### config.mk
export PLATFORM = ihp-sg13g2
export DESIGN_NAME = conv_enc_param
export DESIGN_NICKNAME = d
export VERILOG_FILES = /design/src/rtl/conv_enc_param.sv
export SDC_FILE = /design/constraint.sdc
export NUM_CORES = 1
export LEC_CHECK = 0
export BUFFER_PORTS_ARGS = -buffer_cell sg13g2_buf_2
export CAP_MARGIN = 20
export CORE_AREA = 18 18 81 84
export CTS_BUF_LIST = sg13g2_buf_4
export DETAILED_ROUTE_END_ITERATION = 6
export DIE_AREA = 0 0 99 102
export PLACE_DENSITY = 0.71
export REMOVE_ABC_BUFFERS = 1
export SETUP_SLACK_MARGIN = 0.05
export SYNTH_ARGS = -nofsm -noshare
export SYNTH_HDL_FRONTEND = slang
export SYNTH_SLANG_ARGS = --single-unit
### constraint.sdc
create_clock -name clk -period 1.7 [get_ports clk]
set_input_delay 0.255 -clock clk [delete_from_list [all_inputs] [get_ports clk]]
set_output_delay 0.255 -clock clk [all_outputs]
set_load 0.02 [all_outputs]
### src/rtl/conv_enc_param.sv
// Rate-1/2 feed-forward convolutional encoder with run-time puncturing (1/2, 2/3, 3/4),
// optional zero-tail termination and valid/ready handshakes on the serial input and output.
module conv_enc_param #(
    parameter int           K       = 7,
    parameter logic [K-1:0] G0      = 7'o171,
    parameter logic [K-1:0] G1      = 7'o133,
    parameter bit           TAIL_EN = 1'b1
) (
    input  logic       clk,
    input  logic       reset,
    input  logic       start,
    input  logic [1:0] punct_mode,
    input  logic       din,
    input  logic       din_valid,
    input  logic       din_last,
    output logic       din_ready,
    output logic       dout,
    output logic       dout_valid,
    input  logic       dout_ready,
    output logic       busy,
    output logic       done
);

    localparam int             TW       = $clog2(K);
    localparam logic [TW-1:0]  TAIL_LEN = TW'(K - 1);

    typedef enum logic [1:0] {
        S_IDLE = 2'd0,
        S_ENC  = 2'd1,
        S_TAIL = 2'd2
    } state_t;

    state_t          state_r;
    state_t          state_next_s;
    logic [K-2:0]    sr_r;
    logic [1:0]      phase_r;
    logic [1:0]      mode_r;
    logic [1:0]      pend_r;
    logic [1:0]      cnt_r;
    logic [TW-1:0]   tail_cnt_r;
    logic            last_seen_r;
    logic            done_r;

    logic            slot_s;
    logic            consume_s;
    logic            din_ready_s;
    logic            accept_s;
    logic            tail_inj_s;
    logic            enc_s;
    logic            enc_bit_s;
    logic            a_s;
    logic            b_s;
    logic            keep_a_s;
    logic            keep_b_s;
    logic [1:0]      phase_next_s;
    logic            final_s;
    logic            start_acc_s;

    function automatic logic parity_f(input logic [K-1:0] v);
        return ^v;
    endfunction

    // Handshake qualifiers, encoder core and puncture selection.
    always_comb begin
        slot_s      = (cnt_r == 2'd0) | ((cnt_r == 2'd1) & dout_ready);
        consume_s   = (cnt_r != 2'd0) & dout_ready;
        din_ready_s = (state_r == S_ENC) & ~last_seen_r & slot_s;
        accept_s    = din_ready_s & din_valid;
        tail_inj_s  = (state_r == S_TAIL) & (tail_cnt_r != TAIL_LEN) & slot_s;
        enc_s       = accept_s | tail_inj_s;
        start_acc_s = (state_r == S_IDLE) & start;
        if (accept_s) begin
            enc_bit_s = din;
        end else begin
            enc_bit_s = 1'b0;
        end
        a_s = parity_f({enc_bit_s, sr_r} & G0);
        b_s = parity_f({enc_bit_s, sr_r} & G1);
        keep_a_s     = 1'b1;
        keep_b_s     = 1'b1;
        phase_next_s = 2'd0;
        case (mode_r)
            2'd1: begin
                keep_b_s     = (phase_r == 2'd0);
                phase_next_s = (phase_r == 2'd1) ? 2'd0 : (phase_r + 2'd1);
            end
            2'd2: begin
                keep_a_s     = (phase_r != 2'd2);
                keep_b_s     = (phase_r != 2'd1);
                phase_next_s = (phase_r == 2'd2) ? 2'd0 : (phase_r + 2'd1);
            end
            default: begin
                keep_a_s     = 1'b1;
                keep_b_s     = 1'b1;
                phase_next_s = 2'd0;
            end
        endcase
        // The frame ends when nothing remains to encode and the last pending bit leaves.
        final_s = (((state_r == S_ENC) & last_seen_r) |
                   ((state_r == S_TAIL) & (tail_cnt_r == TAIL_LEN))) &
                  (cnt_r == 2'd1) & dout_ready;
    end

    // Next-state logic.
    always_comb begin
        state_next_s = state_r;
        case (state_r)
            S_IDLE: begin
                if (start) begin
                    state_next_s = S_ENC;
                end else begin
                    state_next_s = S_IDLE;
                end
            end
            S_ENC: begin
                if (final_s) begin
                    state_next_s = S_IDLE;
                end else if (accept_s & din_last & TAIL_EN) begin
                    state_next_s = S_TAIL;
                end else begin
                    state_next_s = S_ENC;
                end
            end
            S_TAIL: begin
                if (final_s) begin
                    state_next_s = S_IDLE;
                end else begin
                    state_next_s = S_TAIL;
                end
            end
            default: begin
                state_next_s = S_IDLE;
            end
        endcase
    end

    // State register.
    always_ff @(posedge clk or negedge reset) begin
        if (!reset) begin
            state_r <= S_IDLE;
        end else begin
            state_r <= state_next_s;
        end
    end

    // Shift register, puncture phase, tail counter and frame-level flags.
    always_ff @(posedge clk or negedge reset) begin
        if (!reset) begin
            sr_r        <= '0;
            phase_r     <= 2'd0;
            mode_r      <= 2'd0;
            tail_cnt_r  <= '0;
            last_seen_r <= 1'b0;
            done_r      <= 1'b0;
        end else begin
            done_r <= final_s;
            if (start_acc_s) begin
                sr_r        <= '0;
                phase_r     <= 2'd0;
                mode_r      <= punct_mode;
                tail_cnt_r  <= '0;
                last_seen_r <= 1'b0;
            end else begin
                if (enc_s) begin
                    sr_r    <= {enc_bit_s, sr_r[K-2:1]};
                    phase_r <= phase_next_s;
                end
                if (tail_inj_s) begin
                    tail_cnt_r <= tail_cnt_r + TW'(1);
                end
                if (accept_s & din_last & ~TAIL_EN) begin
                    last_seen_r <= 1'b1;
                end
            end
        end
    end

    // Pending buffer: bit 0 is the oldest; a load always lands on an empty or draining slot.
    always_ff @(posedge clk or negedge reset) begin
        if (!reset) begin
            pend_r <= 2'b00;
            cnt_r  <= 2'd0;
        end else if (enc_s) begin
            if (keep_a_s & keep_b_s) begin
                pend_r <= {b_s, a_s};
                cnt_r  <= 2'd2;
            end else if (keep_a_s) begin
                pend_r <= {1'b0, a_s};
                cnt_r  <= 2'd1;
            end else begin
                pend_r <= {1'b0, b_s};
                cnt_r  <= 2'd1;
            end
        end else if (consume_s) begin
            pend_r <= {1'b0, pend_r[1]};
            cnt_r  <= cnt_r - 2'd1;
        end
    end

    assign din_ready  = din_ready_s;
    assign dout       = pend_r[0];
    assign dout_valid = (cnt_r != 2'd0);
    assign busy       = (state_r != S_IDLE);
    assign done       = done_r;

endmodule

==> results of run 1 <==
[layout make-up]
cell class	count	area, um^2	area share
timing repair buffer	20	171	0.0810
sequential	20	980	0.465
clock buffer	5	72.6	0.0345
inverter	11	59.9	0.0284
multi-input combinational	73	824	0.391
[registers in the layout, summed over array words and instances, names as in the netlist]
signal,count
cnt_r,2
done,1
mode_r,2
pend_r,2
phase_r,2
sr_r,6
state_r,2
tail_cnt_r,3
[layout by cell type, fill, tap and decap left out, types with 3 or more instances in the layout]
master / n
dfrbpq_1: 20
buf_2: 14
o21ai_1: 13
inv_1: 11
nand3_1: 9
nand2_1: 7
xnor2_1: 6
buf_1: 6
mux2_1: 5
buf_4: 5
and2_1: 4
nor3_1: 3
nor4_2: 3
nand2b_1: 3
a21oi_1: 3
[power breakdown]
part,switching (mW),internal [mW]
logic,0.282,0.252
registers,0.0896,0.860
clock network,0.0945,0.108
[logic make-up (layout without fill, tap and decap cells)]
kind of cell           after synthesis  count (layout)  synth area share
flip-flops                          20              20             0.507
buffers and inverters               15              36            0.0667
AND/OR/NAND/NOR                     43              43             0.234
AO/OA/AOI/OAI                       17              17            0.0826
XOR/XNOR                             7               7            0.0526
multiplexers                         6               6            0.0573
[worst paths after layout]
| kind | endpoint | slack (ns) |
|---|---|---|
| worst min-delay path | tail_cnt_r[1] | 0.23 |
| worst max register to register | pend_r[1] | 0.49 |
| min in group asynchronous | done | 0.32 |
| worst max-delay path | pend_r[1] | 0.49 |
| max in group asynchronous | sr_r[4] | 1.10 |
| worst min register to register | pend_r[1] | 0.29 |
[metrics by stage]
step / worst slack, ns / area [um^2] / instances
global route: 0.372 / 2110 / 129
detailed placement: 0.443 / 2030 / 124
global placement: 0.460 / 2030 / 124
CTS: 0.491 / 2110 / 129
floorplan: 0.625 / 1860 / 104
finish: 0.489 / 2110 / 129
[worst max-delay path, stage by stage, from the launching register on]
cell and delay (ns):
dfrbpq_1 0.22, nand3b_1 0.16, nor3_1 0.18, a21oi_2 0.11, buf_1 0.17, nand2b_2 0.15
o21ai_1 0.09
[layer usage]
| layer | GRT usage | wire length, um |
|---|---|---|
| Metal5 | 0 | 0 |
| Metal3 | 0.0658 | 1220 |
| Metal2 | 0.121 | 1640 |
| Metal4 | 0.000940 | 126 |
==> results.tsv, run 1 <==
stage	metric	value	unit
outcome	status	complete, no violations	
pwr	p_leak	127	nW
worst_setup_path	worstPathArrival	1.27	ns
floorplan	core_area	0.00401	mm^2
clock_tree	cts_htree_levels	2	
timing	report.final.slew_viol_count	0	
yosys	yosysMostFrequentCell	dfrbpq_1	
timing	finClkSkew	0.00246	ns
timing	drv_fanout	0	
yosys	synth_top_area_frac	0.507	
grt	grt_pass1_vias	857	
pwr	power_density	800	mW/mm^2
hold_path	holdPathStages	2	
clock_tree	cts_tree	done	
finish	fin_util	0.525	
flow_run	drv_cap	0	
clock_tree	hold_buffers	0	
floorplan	fp.dieW	99	um
yosys	synthTopCellsByArea	dfrbpq_1 (51%), o21ai_1 (6.1%), mux2_1 (4.7%)	
grt	antenna_found_initial	0	
placed_design	io_buffer_count	13	
floorplan	initial_utilization	0.482	
clock_tree	clockBufferDepth	2	
placed_design	place_congestion	0.436	
detailed_routing	drt-vias-per-instance	6.43	
pwr	finalPower	1.69	mW
timing	max_freq	0.826	GHz
yosys	ys_types	28	
worst_setup_path	crit_start	state_r[1]	
floorplan	die_height	102	um
worst_setup_path	worstReg2RegStart	state_r[1]	
pwr	max-vdd-ir-drop	4.51	mV
timing	setup_viol	0	
detailed_routing	via_count	829	
clock_tree	ctsResizeCount	0	
finish	final_net_count	140	
worst_setup_path	end_kind	flop	
yosys	ys_top_cells_by_count	dfrbpq_1 (20), o21ai_1 (13), inv_1 (11)	
detailed_routing	wire_per_inst	23.1	um
yosys	synth_warnings	1	
timing	fin_crit	1.21	ns
detailed_routing	first_iter_violations	93	
floorplan	ioPinCount	14	
floorplan	rows	17	
yosys	syn-cell-area	0.00193	mm^2
yosys	synth_cells	108	
timing	fin_crit_sh	0.712	
detailed_routing	routed_wl	2980	um
timing	hold_viol_final	0	
hold_path	hp-class	input pin to flop	
timing	rsz0062_at_grt	no	
yosys	ys.flop_type	dfrbpq_1	
hold_path	min_from	start	
worst_setup_path	crit_required	1.76	ns
yosys	yosysTopAreaCell	dfrbpq_1	
clock_tree	post-cts-setup-buffers	0	
worst_setup_path	crit_fanout	7	
grt	grt_overflow	0	
yosys	synth_area_per_cell	17.9	um^2
detailed_routing	ant_nets	0	
timing	tightestPinTransition	0.217	ns
timing	slew_headroom	0.914	
clock_tree	cts-root-buf	buf_4	
worst_setup_path	worst-r2r-cell-count	6	
grt	grt_max_degree	9	
yosys	synth_seq_cells	20	
clock_tree	cts_buffers	5	
detailed_routing	drtPass1Iterations	4	
clock_tree	clk_pin_slew	0.04	ns
floorplan	tapCellCount	0	
worst_setup_path	startpoint_type	flop	
floorplan	die-area	0.0101	mm^2
placed_design	dp_hpwl	2300	um
finish	drive_gt1_frac	0.217	
yosys	seq_area_frac_synth	0.507	
timing	whs	0.227	ns
clock_tree	clk_latency	0.19	ns
finish	fillers	235	
timing	setup_tns	0	ns
detailed_routing	drc	0	
grt	track_usage	0.0455	
finish	n_antenna_cell	0	
finish	syn_to_final_growth	9.01	%
clock_tree	clkSinkCount	20	
worst_setup_path	worst-setup-path-type	flop to flop	
grt	grt_pass1_wl	5000	um
Note: power is estimated with default switching activity, not from simulation.
==> run 2: changes to the inputs <==
--- a/config.mk
+++ b/config.mk
@@ -11,7 +11,7 @@
 export CTS_BUF_LIST = sg13g2_buf_4
 export DETAILED_ROUTE_END_ITERATION = 6
 export DIE_AREA = 0 0 99 102
-export PLACE_DENSITY = 0.71
+export PLACE_DENSITY = 0.74
 export REMOVE_ABC_BUFFERS = 1
 export SETUP_SLACK_MARGIN = 0.05
 export SYNTH_ARGS = -nofsm -noshare
==> constraint.sdc (replaced) <==
create_clock -name clk -period 0.99 [get_ports clk]
set_input_delay 0.1485 -clock clk [delete_from_list [all_inputs] [get_ports clk]]
set_output_delay 0.1485 -clock clk [all_outputs]
set_load 0.02 [all_outputs]
==> run 2 against run 1 <==
Compared with the run above: the run now ends with setup timing unresolved; combinational power increased by 150%; count of clock-buffer cells in the layout unchanged; die area unchanged; register-to-register slack got worse by 0.60 ns; fmax increased by 9.7%; hold slack got worse by 0.11 ns; worst setup slack got worse by 0.60 ns; critical endpoint is now pend_r[0]; highest routed layer unchanged.
==> results.tsv, run 2 (synthesis results as in run 1) <==
stage	metric	value	unit
worst_setup_path	crit_required	1.06	ns
detailed_routing	wl_metal4	86	um
timing	hold_viol_final	0	
finish	final_area	0.00249	mm^2
pwr	sw_frac_of_total	0.278	
placed_design	place_congestion	0.436	
detailed_routing	wl_metal2	2060	um
worst_setup_path	cp-endpoint	pend_r[0]	
worst_setup_path	worstReg2RegStart	state_r[1]	
worst_setup_path	crit_start	state_r[1]	
worst_setup_path	crit_fanout	6	
finish	syn_to_final_growth	28.6	%
timing	postLayoutSetupSlackWorst	-0.114	ns
timing	fin_crit	1.10	ns
timing	drv_fanout	0	
grt	grt_pass1_wl	5700	um
finish	layout_commonest_cell	buf_1	
detailed_routing	via_count	948	
clock_tree	cts_htree_levels	2	
pwr	power.switching	914	uW
detailed_routing	drt-vias-per-instance	5.78	
floorplan	ioPinCount	14	
placed_design	dp_hpwl	2530	um
detailed_routing	drc	0	
floorplan	fp.dieW	99	um
timing	finClkSkew	0.00396	ns
finish	final_net_count	175	
timing	rsz0062_at_grt	yes	
clock_tree	clockBufferDepth	2	
finish	top_register	sr_r	
floorplan	rows	17	
worst_setup_path	r2r_setup_slack	-0.11	ns
timing	tightestPinTransition	0.183	ns
floorplan	die-area	0.0101	mm^2
pwr	p_leak	112	nW
worst_setup_path	timing.rr.end	pend_r[0]	
detailed_routing	first_iter_violations	78	
detailed_routing	route.metal3.wl	1240	um
finish	n_antenna_cell	0	
pwr	power_density	1320	mW/mm^2
detailed_routing	drtPass1Iterations	4	
clock_tree	clkSinkCount	20	
detailed_routing	wire_per_inst	20.7	um
pwr	max-vdd-ir-drop	7.59	mV
clock_tree	cts-root-buf	buf_4	
floorplan	initial_utilization	0.482	
grt	track_usage	0.0526	
worst_setup_path	worst-setup-path-type	flop to flop	
finish	layout_top_registers	sr_r x6, tail_cnt_r x3	
clock_tree	cts_tree	done	
timing	report.final.slew_viol_count	0	
clock_tree	clk_pin_slew	0.04	ns
clock_tree	cts_buffers	5	
outcome	failed_checks	setup timing	
pwr	intPower	2.37	mW
grt	grt_pass1_vias	952	
clock_tree	clk_latency	0.19	ns
worst_setup_path	startpoint_type	flop	
floorplan	core_area	0.00401	mm^2
flow_run	drv_cap	0	
pwr	finalPower	3.28	mW
detailed_routing	ant_nets	0	
timing	max_freq	0.906	GHz
grt	grt_max_degree	9	
grt	antenna_found_initial	0	
timing	slew_headroom	0.927	
finish	largest_reg_flops	6	
finish	final_cell_mix	buf_1 (28), buf_2 (20), dfrbpq_1 (18)	
grt	grt_overflow	0	
worst_setup_path	worst-r2r-cell-count	6	
floorplan	die_height	102	um
timing	fin_crit_sh	1.11	
pwr	clkPwrFrac	0.108	
timing	setup_viol	11	
worst_setup_path	end_kind	flop	
worst_setup_path	worstPathArrival	1.17	ns
floorplan	tapCellCount	0	
placed_design	place_area	0.00225	mm^2
pwr	comb_power_share	0.405	
finish	drive_gt1_frac	0.293	
detailed_routing	routed_wl	3390	um
hold_path	hp-class	input pin to flop	
pwr	seqPwrFrac	0.487	
outcome	status	finished with violations	
placed_design	io_buffer_count	13	
==> run 2: critical path: stages, from the launching register on <==
cell	delay, ns
dfrbpq_2	0.20
nand3b_1	0.16
nor3_1	0.18
a21oi_2	0.11
buf_8	0.11
buf_1	0.09
mux2_2	0.14
==> run 2: worst min path at each step <==
stage	from	endpoint	slack [ns]	depth (start not counted)
after global routing	start	tail_cnt_r[1]	0.12	2
after CTS	start	tail_cnt_r[1]	0.12	2
after global placement	pend_r[1]	pend_r[1]	0.28	2
final	start	tail_cnt_r[1]	0.12	2
after detailed placement	pend_r[1]	pend_r[1]	0.28	2
after floorplan	start	tail_cnt_r[1]	0.22	1
==> run 2: through the flow <==
stage / worst slack, ns / utilization / std cells / TNS, ns / hold WS (ns)
final: -0.114 / 0.620 / 164 / -0.783 / 0.120
after global placement: -0.0402 / 0.561 / 149 / -0.0402 / 0.276
after global routing: -0.175 / 0.620 / 164 / -1.61 / 0.117
after CTS: -0.102 / 0.602 / 160 / -0.412 / 0.118
after floorplan: -0.0793 / - / 104 / -0.379 / 0.221
after detailed placement: -0.0856 / 0.561 / 149 / -0.402 / 0.280
==> run 2: repair_timing <==
| action | in CTS | in global routing |
|---|---|---|
| hold buffers | 0 | 0 |
| setup buffers | 6 | 4 |
| endpoints found under the setup margin | 13 | 21 |
| pin swaps | 4 | 5 |
| gates resized for setup | 9 | 9 |
==> run 2: final cells by class <==
class	count	area, um^2
clock buffer	5	72.6
multi-input combinational	73	846
inverter	11	61.7
sequential	20	983
fill	203	1520
timing repair buffer	55	523
==> run 2: power by group through the flow <==
stage	clock network, mW	registers [mW]	logic, mW
after floorplan	0	1.62	0.671
after global placement	0	1.59	1.09
after detailed placement	0	1.60	1.13
after CTS	0.370	1.59	1.24
after global routing	0.402	1.62	1.47
final	0.355	1.60	1.33
==> run 2: layer usage <==
layer,up-vias,GRT usage,share of wire
Metal3,18,0.0725,0.37
Metal5,-,0,0
Metal1,498,-,-
Metal4,0,0,0.025
Metal2,432,0.145,0.61
==> run 3: changes to the inputs <==
--- a/config.mk
+++ b/config.mk
@@ -5,13 +5,14 @@
 export SDC_FILE = /design/constraint.sdc
 export NUM_CORES = 1
 export LEC_CHECK = 0
+export ABC_AREA = 1
 export BUFFER_PORTS_ARGS = -buffer_cell sg13g2_buf_2
 export CAP_MARGIN = 20
 export CORE_AREA = 18 18 81 84
 export CTS_BUF_LIST = sg13g2_buf_4
 export DETAILED_ROUTE_END_ITERATION = 6
 export DIE_AREA = 0 0 99 102
-export PLACE_DENSITY = 0.74
+export PLACE_DENSITY = 0.71
 export REMOVE_ABC_BUFFERS = 1
 export SETUP_SLACK_MARGIN = 0.05
 export SYNTH_ARGS = -nofsm -noshare
==> run 3 against run 2 <==
Compared with the run above: the flow still finishes with violations (setup timing); clock skew is essentially flat; sequential share of layout area rose by 1.8 points; cell count grew 3.7%; hold slack improved by 0.020 ns; largest power group unchanged; highest routed layer unchanged.
==> results.tsv, run 3 <==
stage	metric	value	unit
finish	seq_area	985	um^2
timing	whs	0.141	ns
clock_tree	clkSinkCount	20	
clock_tree	cts_tree	done	
timing	setup_viol	6	
worst_setup_path	worst-r2r-cell-count	7	
detailed_routing	routed_wl	3360	um
worst_setup_path	timing.rr.end	pend_r[1]	
yosys	ys_top_cells_by_count	dfrbpq_1 (20), nand2_1 (20), o21ai_1 (18)	
clock_tree	cts_htree_levels	2	
yosys	ys_types	23	
grt	grt_overflow	0	
clock_tree	clk_latency	0.19	ns
flow_run	drv_cap	0	
finish	fillers	219	
worst_setup_path	startpoint_type	flop	
hold_path	holdPathStages	3	
worst_setup_path	crit_path_frequent_cell	nand2_1	
floorplan	tapCellCount	0	
hold_path	worst_hold_path.endpoint	mode_r[0]	
timing	finClkSkew	0.00386	ns
timing	hold_viol_final	0	
clock_tree	cts_buffers	5	
placed_design	place_ws	-0.0371	ns
finish	layout_commonest_cell	buf_1	
finish	n_antenna_cell	0	
finish	final_cell_mix	buf_1 (24), buf_2 (20), o21ai_1 (18)	
floorplan	die_height	102	um
detailed_routing	route.metal3.wl	1280	um
detailed_routing	drt-vias-per-instance	5.48	
detailed_routing	via_count	932	
timing	fin_crit_sh	1.03	
placed_design	dp_hpwl	2390	um
floorplan	fp.dieW	99	um
yosys	seq_area_frac_synth	0.534	
yosys	synth_cells	118	
yosys	synth_seq_cells	20	
floorplan	initial_utilization	0.457	
hold_path	hp-class	input pin to flop	
pwr	max-vdd-ir-drop	14.9	mV
timing	report.final.slew_viol_count	0	
detailed_routing	drc	0	
clock_tree	cts-root-buf	buf_4	
grt	antenna_found_initial	0	
finish	top_register	sr_r	
floorplan	core_area	0.00401	mm^2
timing	rsz0062_at_grt	yes	
worst_setup_path	end_kind	flop	
floorplan	rows	17	
worst_setup_path	slowest_stage	dfrbpq_1	
clock_tree	clk_pin_slew	0.04	ns
clock_tree	clockBufferDepth	2	
worst_setup_path	r2r_setup_slack	-0.03	ns
yosys	synth_warnings	1	
worst_setup_path	crit_fanout	3	
detailed_routing	first_iter_violations	54	
yosys	synthTopCellsByArea	dfrbpq_1 (53%), o21ai_1 (8.9%), nand2_1 (7.9%)	
yosys	ys.flop_type	dfrbpq_1	
pwr	power_density	1320	mW/mm^2
finish	layout_top_registers	sr_r x6, tail_cnt_r x3	
placed_design	io_buffer_count	13	
placed_design	place_congestion	0.450	
yosys	syn-cell-area	0.00183	mm^2
finish	drive_gt1_frac	0.282	
floorplan	ioPinCount	14	
timing	drv_fanout	0	
detailed_routing	ant_nets	0	
clock_tree	hold_buffers	0	
hold_path	min_from	punct_mode[0]	
worst_setup_path	worstReg2RegStart	state_r[0]	
worst_setup_path	path_cells	inv_2, nor2_2, nand4_1, nand2_1, nand2_1, xor2_1, o21ai_1	
outcome	status	finished with violations	
grt	grt_pass1_vias	924	
worst_setup_path	worst-setup-path-type	flop to flop	
worst_setup_path	crit_required	1.04	ns
timing	fin_crit	1.02	ns
pwr	p_leak	116	nW
worst_setup_path	worstPathArrival	1.07	ns
floorplan	die-area	0.0101	mm^2
finish	final_net_count	181	
grt	track_usage	0.0507	
worst_setup_path	cpPeakStageDelay	0.19	ns
finish	multiInputGateArea	775	um^2
timing	postLayoutSetupSlackWorst	-0.0311	ns
grt	grt_max_degree	9	
pwr	finalPower	3.15	mW
detailed_routing	wl_metal2	1960	um
grt	grt_pass1_wl	5440	um
finish	largest_reg_flops	6	
timing	max_freq	0.979	GHz
detailed_routing	drtPass1Iterations	4	
finish	syn_to_final_growth	29.9	%
outcome	failed_checks	setup timing	
detailed_routing	wl_metal4	111	um
yosys	synth_top_area_frac	0.534	
timing	slew_headroom	0.911	
timing	tightestPinTransition	0.222	ns
yosys	synth_area_per_cell	15.5	um^2
yosys	yosysTopAreaCell	dfrbpq_1	
finish	fin_util	0.594	
detailed_routing	wire_per_inst	19.7	um
-- run 3: power by group --
group,internal (mW),total (mW),switching [mW]
Combinational,0.563,1.22,0.652
Clock,0.185,0.360,0.174
Sequential,1.47,1.57,0.106
-- run 3: worst max path at each step --
stage	cells past startpoint	endpoint	slack (ns)	start
2_1_floorplan	6	sr_r[4]	0.04	state_r[1]
3_3_place_gp	10	pend_r[0]	-0.04	dout_ready
3_5_place_dp	10	pend_r[0]	-0.04	dout_ready
4_1_cts	7	cnt_r[1]	-0.02	state_r[0]
5_1_grt	6	pend_r[1]	-0.12	state_r[0]
6_report	7	pend_r[1]	-0.03	state_r[0]
-- run 3: layer usage --
layer | vias to the layer above | share of wire | track usage
Metal5 | - | 0 | 0
Metal1 | 505 | - | -
Metal3 | 24 | 0.38 | 0.0710
Metal2 | 403 | 0.58 | 0.139
Metal4 | 0 | 0.033 | 0
-- run 3: cell type report --
cell class	count	share of cell area
multi-input cells	78	0.325
clock buffers	5	0.0305
repair buffers	47	0.179
flip-flops and latches	20	0.414
inverters	20	0.0518
-- run 3: worst max-delay path, delay by kind of cell (launching register included) --
| kind | cells | cell delay, ns |
|---|---|---|
| compound gates | 1 | 0.11 |
| flops | 1 | 0.19 |
| xor+xnor | 1 | 0.12 |
| simple gates | 4 | 0.44 |
| buf+inv | 1 | 0.03 |
-- run 3: kinds of logic (layout without fill, tap and decap cells) --
kind of cell	after synthesis	count (layout)	synth area share
AND/OR/NAND/NOR	50	50	0.234
flip-flops	20	20	0.534
XOR/XNOR	5	5	0.0396
buffers and inverters	20	72	0.0643
multiplexers	1	1	0.00989
AO/OA/AOI/OAI	22	22	0.118
-- run 3: metrics by stage --
step | TNS (ns) | instance area (um^2) | cells
5_1_grt | -0.924 | 2380 | 170
2_1_floorplan | 0 | 1830 | 118
4_1_cts | -0.0290 | 2280 | 165
3_3_place_gp | -0.0576 | 2090 | 150
6_report | -0.136 | 2380 | 170
3_5_place_dp | -0.109 | 2090 | 150
-- run 3: what timing repair did --
action / 4_1_cts / 5_1_grt
pin swaps: 11 / 8
resized for setup: 10 / 13
endpoints found under the setup margin: 12 / 19
setup buffers: 11 / 5
